<file path="src/rtl/ex_oitf_pkg.sv">
//------------------------------------------------------------------------------
// Module   : ex_oitf_pkg
// Brief    : Shared widths and sizing helper for the outstanding-instruction FIFO.
// Revision : 1.0 - initial release
//------------------------------------------------------------------------------
`default_nettype none

package ex_oitf_pkg;

  // Entry-index width, never narrower than one bit so DEPTH=1 still has a port.
  function automatic int ptr_width(input int depth);
    return (depth > 1) ? $clog2(depth) : 1;
  endfunction

  localparam int E203_OITF_DEPTH  = 2;
  localparam int E203_ITAG_WIDTH  = ptr_width(E203_OITF_DEPTH);
  localparam int E203_RFIDX_WIDTH = 5;
  localparam int E203_PC_SIZE     = 32;

endpackage

`default_nettype wire

</file>
<file path="src/rtl/ex_oitf_ptr.sv">
//------------------------------------------------------------------------------
// Module   : ex_oitf_ptr
// Brief    : Wrapping entry pointer with a lap flag; the flag disambiguates full/empty.
// Revision : 1.0 - initial release
//------------------------------------------------------------------------------
`default_nettype none

module ex_oitf_ptr #(
  parameter int DEPTH = 2,
  parameter int PTR_W = 1
) (
  input  logic             clk,
  input  logic             rst,
  input  logic             inc,
  output logic [PTR_W-1:0] ptr,
  output logic             flag
);

  localparam logic [PTR_W-1:0] C_LAST = PTR_W'(DEPTH - 1);

  logic [PTR_W-1:0] r_ptr;
  logic             r_flag;

  // With DEPTH=1 the pointer is always at C_LAST, so only the flag moves.
  always_ff @(posedge clk) begin
    if (rst) begin
      r_ptr  <= '0;
      r_flag <= 1'b0;
    end else if (inc) begin
      if (r_ptr == C_LAST) begin
        r_ptr  <= '0;
        r_flag <= ~r_flag;
      end else begin
        r_ptr  <= r_ptr + 1'b1;
      end
    end
  end

  assign ptr  = r_ptr;
  assign flag = r_flag;

endmodule

`default_nettype wire

</file>
<file path="src/rtl/ex_oitf.sv">
//------------------------------------------------------------------------------
// Module   : ex_oitf
// Brief    : Outstanding Instruction Track FIFO: ITAG allocation, in-order retire, RAW/WAW flags.
// Revision : 1.0 - initial release
//------------------------------------------------------------------------------
`default_nettype none

module ex_oitf
  import ex_oitf_pkg::*;
#(
  parameter int DEPTH   = E203_OITF_DEPTH,
  parameter int PTR_W   = ptr_width(DEPTH),
  parameter int RFIDX_W = E203_RFIDX_WIDTH,
  parameter int PC_W    = E203_PC_SIZE
) (
  input  logic               clk,
  input  logic               rst,
  input  logic               dis_ena,
  output logic               dis_ready,
  output logic [PTR_W-1:0]   dis_ptr,
  input  logic               disp_i_rs1en,
  input  logic               disp_i_rs2en,
  input  logic               disp_i_rs3en,
  input  logic               disp_i_rdwen,
  input  logic [RFIDX_W-1:0] disp_i_rs1idx,
  input  logic [RFIDX_W-1:0] disp_i_rs2idx,
  input  logic [RFIDX_W-1:0] disp_i_rs3idx,
  input  logic [RFIDX_W-1:0] disp_i_rdidx,
  input  logic [PC_W-1:0]    disp_i_pc,
  input  logic               ret_ena,
  output logic [PTR_W-1:0]   ret_ptr,
  output logic               ret_rdwen,
  output logic [RFIDX_W-1:0] ret_rdidx,
  output logic [PC_W-1:0]    ret_pc,
  output logic               oitfrd_match_disprs1,
  output logic               oitfrd_match_disprs2,
  output logic               oitfrd_match_disprs3,
  output logic               oitfrd_match_disprd,
  output logic               oitf_empty
);

  logic [PTR_W-1:0] w_alc_ptr;
  logic [PTR_W-1:0] w_ret_ptr;
  logic             w_alc_flag;
  logic             w_ret_flag;
  logic             w_ptr_eq;
  logic             w_empty;
  logic             w_full;
  logic             w_alc_ena;
  logic             w_ret_ena;

  logic               r_vld   [DEPTH];
  logic               r_rdwen [DEPTH];
  logic [RFIDX_W-1:0] r_rdidx [DEPTH];
  logic [PC_W-1:0]    r_pc    [DEPTH];

  ex_oitf_ptr #(.DEPTH(DEPTH), .PTR_W(PTR_W)) u_alc_ptr (
    .clk  (clk),
    .rst  (rst),
    .inc  (w_alc_ena),
    .ptr  (w_alc_ptr),
    .flag (w_alc_flag)
  );

  ex_oitf_ptr #(.DEPTH(DEPTH), .PTR_W(PTR_W)) u_ret_ptr (
    .clk  (clk),
    .rst  (rst),
    .inc  (w_ret_ena),
    .ptr  (w_ret_ptr),
    .flag (w_ret_flag)
  );

  // Status comes from registered pointers only; a same-cycle retire frees nothing yet.
  assign w_ptr_eq  = (w_alc_ptr == w_ret_ptr);
  assign w_empty   = w_ptr_eq & (w_alc_flag == w_ret_flag);
  assign w_full    = w_ptr_eq & (w_alc_flag != w_ret_flag);
  assign w_alc_ena = dis_ena & ~w_full;
  assign w_ret_ena = ret_ena & ~w_empty;

  // Allocate and retire never target the same slot: that would need full and empty at once.
  always_ff @(posedge clk) begin
    if (rst) begin
      for (int i = 0; i < DEPTH; i++) begin
        r_vld[i]   <= 1'b0;
        r_rdwen[i] <= 1'b0;
        r_rdidx[i] <= '0;
        r_pc[i]    <= '0;
      end
    end else begin
      for (int i = 0; i < DEPTH; i++) begin
        if (w_alc_ena && (w_alc_ptr == PTR_W'(i))) begin
          r_vld[i]   <= 1'b1;
          r_rdwen[i] <= disp_i_rdwen;
          r_rdidx[i] <= disp_i_rdidx;
          r_pc[i]    <= disp_i_pc;
        end else if (w_ret_ena && (w_ret_ptr == PTR_W'(i))) begin
          r_vld[i]   <= 1'b0;
        end
      end
    end
  end

  logic w_hit_rs1;
  logic w_hit_rs2;
  logic w_hit_rs3;
  logic w_hit_rd;

  always_comb begin
    w_hit_rs1 = 1'b0;
    w_hit_rs2 = 1'b0;
    w_hit_rs3 = 1'b0;
    w_hit_rd  = 1'b0;
    for (int i = 0; i < DEPTH; i++) begin
      if (r_vld[i] && r_rdwen[i]) begin
        if (r_rdidx[i] == disp_i_rs1idx) w_hit_rs1 = 1'b1;
        if (r_rdidx[i] == disp_i_rs2idx) w_hit_rs2 = 1'b1;
        if (r_rdidx[i] == disp_i_rs3idx) w_hit_rs3 = 1'b1;
        if (r_rdidx[i] == disp_i_rdidx)  w_hit_rd  = 1'b1;
      end
    end
  end

  assign oitfrd_match_disprs1 = disp_i_rs1en & w_hit_rs1;
  assign oitfrd_match_disprs2 = disp_i_rs2en & w_hit_rs2;
  assign oitfrd_match_disprs3 = disp_i_rs3en & w_hit_rs3;
  assign oitfrd_match_disprd  = disp_i_rdwen & w_hit_rd;

  assign dis_ready  = ~w_full;
  assign dis_ptr    = w_alc_ptr;
  assign ret_ptr    = w_ret_ptr;
  assign oitf_empty = w_empty;
  assign ret_rdwen  = r_rdwen[w_ret_ptr];
  assign ret_rdidx  = r_rdidx[w_ret_ptr];
  assign ret_pc     = r_pc[w_ret_ptr];

endmodule

`default_nettype wire
</file>
<file path="config.mk">
export PLATFORM = ihp-sg13g2
export DESIGN_NAME = ex_oitf
export DESIGN_NICKNAME = d
export VERILOG_FILES = /design/src/rtl/ex_oitf_pkg.sv /design/src/rtl/ex_oitf_ptr.sv /design/src/rtl/ex_oitf.sv
export SDC_FILE = /design/constraint.sdc
export NUM_CORES = 1
export LEC_CHECK = 0
export CAP_MARGIN = 20
export CORE_MARGIN = 17
export CORE_UTILIZATION = 45
export DETAILED_ROUTE_END_ITERATION = 12
export DONT_BUFFER_PORTS = 1
export SETUP_SLACK_MARGIN = 0.3
export SLEW_MARGIN = 10
export SYNTH_ARGS = -nofsm -noshare
export SYNTH_HDL_FRONTEND = slang
export SYNTH_SLANG_ARGS = --single-unit
</file>
<file path="constraint.sdc">
create_clock -name clk -period 1.4 [get_ports clk]
set_input_delay 0.35 -clock clk [delete_from_list [all_inputs] [get_ports clk]]
set_output_delay 0.35 -clock clk [all_outputs]
set_load 0.01 [all_outputs]
</file>
==> results.json <==
{
  "synth_largest_area_cell": "dfrbpq_1",
  "violations": "max-fanout violations, negative setup slack",
  "yosysMostFrequentCell": "nand2_1",
  "viasPerCell": 5.60,
  "final_cell_area_um2": 11800,
  "pwr-share-comb_pct": 32.8,
  "drtPass1Iterations": 4,
  "cts-root-buf": "buf_4",
  "cp-end-kind": "output pin",
  "synthCells": 488,
  "drive_gt1_share_pct": 43.4,
  "dpl-instance-area_um2": 8700,
  "fmax_ghz": 0.689,
  "clkPwrFrac_pct": 20.0,
  "finalCritPeriodShare_pct": 104,
  "yosysSeqAreaShare_pct": 48.8,
  "rsz0062_at_grt": "true",
  "irDropWorstVdd_mv": 8.82,
  "p_per_area_nw_per_um2": 665,
  "worstPathMaxFanout": 4,
  "synthTopCellsByCount": "nand2_1, dfrbpq_1, a21oi_1",
  "final_nets": 705,
  "clkSlewWorstSetupHoldPaths_ns": 0.04,
  "p_sw_uw": 1770,
  "io-pin-count": 106,
  "hold_path_class": "primary input to flip-flop",
  "grt_pass1_vias": 3753,
  "globalRoutemetal2Util_pct": 21.0,
  "p_seq_share_pct": 47.2,
  "dr.first_iter.drc_count": 162,
  "metal3_usage_pct": 12.4,
  "vias": 3675,
  "slew_violations": 0,
  "start_util_pct": 46.5,
  "crit_required_ns": 1.05,
  "cts_buffers": 17,
  "finalHoldViolations": 0,
  "rrSetupSlack_ns": 0.23,
  "ant_nets": 0,
  "max_cap_viol_count": 0,
  "crit_chain": "buf_8 -> xnor2_1 -> nand4_1 -> o21ai_1",
  "synth_area_leaders": "dfrbpq_1, nand2_1, mux2_1, a21oi_1, xnor2_1",
  "die_area_um2": 28900,
  "drv_fanout": 1,
  "post-dp-hpwl_mm": 11.8,
  "cts.sink_count": 83,
  "status": "complete, but fails checks",
  "grt-busiest-layer": "Metal2",
  "drc": 0,
  "worst_pin_slew_ns": 0.197,
  "grtUsagemetal4_pct": 0,
  "antenna_found_initial": 0,
  "crit_type": "flip-flop to output pin",
  "wl_mm": 17.8,
  "synth_cell_types": 28,
  "htreeDepth": 4,
  "gp_congestion": 0.521,
  "antennaDiodeCount": 0,
  "cts_tree": "built",
  "grt_usage_pct": 8.13,
  "grt_max_degree": 85,
  "syn_to_final_growth_pct": 41.1,
  "rows": 35,
  "slew_headroom_pct": 92.1,
  "die_x_um": 170,
  "synth_top_cell_area_share_pct": 48.8,
  "cts_buffer_depth": 2,
  "cp.arrival_ns": 1.10,
  "die_h_um": 170,
  "p_sw_share_pct": 22.7,
  "dp_slack_ns": 0.119,
  "grt_overflow": 0,
  "avgSynthCellArea_um2": 17.1,
  "setup_ws_ns": -0.0518,
  "synthFlopType": "dfrbpq_1",
  "synth_area_um2": 8330,
  "core_um2": 17900,
  "cell_internal_pwr_uw": 6040,
  "num_tap_cells": 0,
  "yosys_warnings": 1,
  "fin_skew_ns": 0.0123,
  "startpoint_type": "flip-flop",
  "fill_cells": 854,
  "wire_per_inst_um": 27.2,
  "cp_slowest_stage_delay_ns": 0.22,
  "clk_latency_ns": 0.35,
  "power.leakage_uw": 0.489,
  "grt_pass1_wl_mm": 26.1,
  "slowest_stage": "dfrbpq_2",
  "period_minus_slack_ns": 1.45,
  "setup_violations": 2,
  "numPortBuffers": 0,
  "synth_seq_cells": 83
}
power groups by stage:
stage / clock network, µW / registers (µW) / logic [µW]
floorplan: 0 / 3640 / 1100
global placement: 0 / 3700 / 1190
detailed placement: 0 / 3710 / 1210
CTS: 1610 / 3670 / 1820
global route: 1700 / 3700 / 2720
finish: 1560 / 3690 / 2560
worst paths after layout:
path	end	from	depth (start not counted)
hold / removal	r_pc[1][19]	rst	1
setup reg to reg	r_pc[0][7]	u_ret_ptr.flag	9
setup / recovery	oitfrd_match_disprs1	r_rdidx[1][0]	4
hold reg to reg	r_pc[0][23]	r_pc[0][23]	2
logic make-up after synthesis:
kind of cell,after synthesis,synth area share (%)
mux,39,8.52
buf+inv,43,6.58
flops,83,48.8
xor+xnor,43,7.50
other cells,1,0.0872
simple gates,190,17.9
compound gates,89,10.6
worst max-delay path, delay by kind of cell (launching register included):
| kind | cells | cell delay (ns) |
|---|---|---|
| flip-flops | 1 | 0.22 |
| XOR/XNOR | 1 | 0.09 |
| AND/OR/NAND/NOR | 1 | 0.16 |
| AO/OA/AOI/OAI | 1 | 0.20 |
| buffers and inverters | 1 | 0.09 |
cell type report:
type                    count  area [µm²]  share of cell area (%)
clock buffers              17         392                    3.33
clock inverters            13        70.8                   0.602
inverters                   1        7.26                  0.0618
multi-input cells         361        4420                    37.6
flip-flops and latches     83        4090                    34.8
tie cells                  83         602                    5.13
repair buffers             98        2160                    18.4
layer usage:
layer / up-vias / wire [µm]
Metal5: - / 6
Metal2: 1685 / 10300
Metal1: 1919 / -
Metal3: 69 / 7230
Metal4: 2 / 323
placed cells by master (no fill, tap or decap):
master    count
mux2_1       28
and3_1        1
a21oi_2      77
xnor2_1      25
tiehi        83
a21o_2        1
buf_1        32
xor2_1       18
or2_1         2
nor3_1        3
mux2_2       11
nand2_2      89
buf_16       26
dfrbpq_1     68
a21oi_1       5
inv_2         1
a21o_1        1
nor4_2        4
nand2b_2      1
dfrbpq_2     15
nor2_1        6
nand4_1       8
inv_1        13
nand2_1      65
nand3_1       4
nand2b_1      2
o21ai_1       5
and2_1        2
nor2_2        3
buf_2        12
buf_4         3
buf_8        42
sequential cells by signal (all words and copies together) (netlist names), named ones only:
| name | count |
|---|---|
| u_ret_ptr.flag | 1 |
| r_vld | 2 |
| u_alc_ptr.ptr | 1 |
| u_ret_ptr.ptr | 1 |
| r_rdwen | 2 |
| u_alc_ptr.flag | 1 |
| r_pc | 64 |
| r_rdidx | 10 |
what timing repair did:
item	in CTS	in global routing
endpoints found under the setup margin	122	122
setup buffers	34	25
pin swaps	19	98
gates resized for setup	70	239
hold buffers	0	0
gates cloned	0	0
stage by stage:
| step | hold WS, ns | utilization (%) | std cells | TNS [ns] | power (µW) |
|---|---|---|---|---|---|
| 3_3_place_gp | 0.281 | 48.6 | 567 | 0 | 4890 |
| 5_1_grt | 0.0632 | 65.6 | 656 | -0.479 | 8120 |
| 2_1_floorplan | 0.277 | - | 570 | 0 | 4740 |
| 6_report | 0.0685 | 65.6 | 656 | -0.0720 | 7810 |
| 4_1_cts | 0.0646 | 55.9 | 631 | -0.114 | 7100 |
| 3_5_place_dp | 0.286 | 48.6 | 567 | 0 | 4920 |
Note: power is estimated with default switching activity, not from simulation.
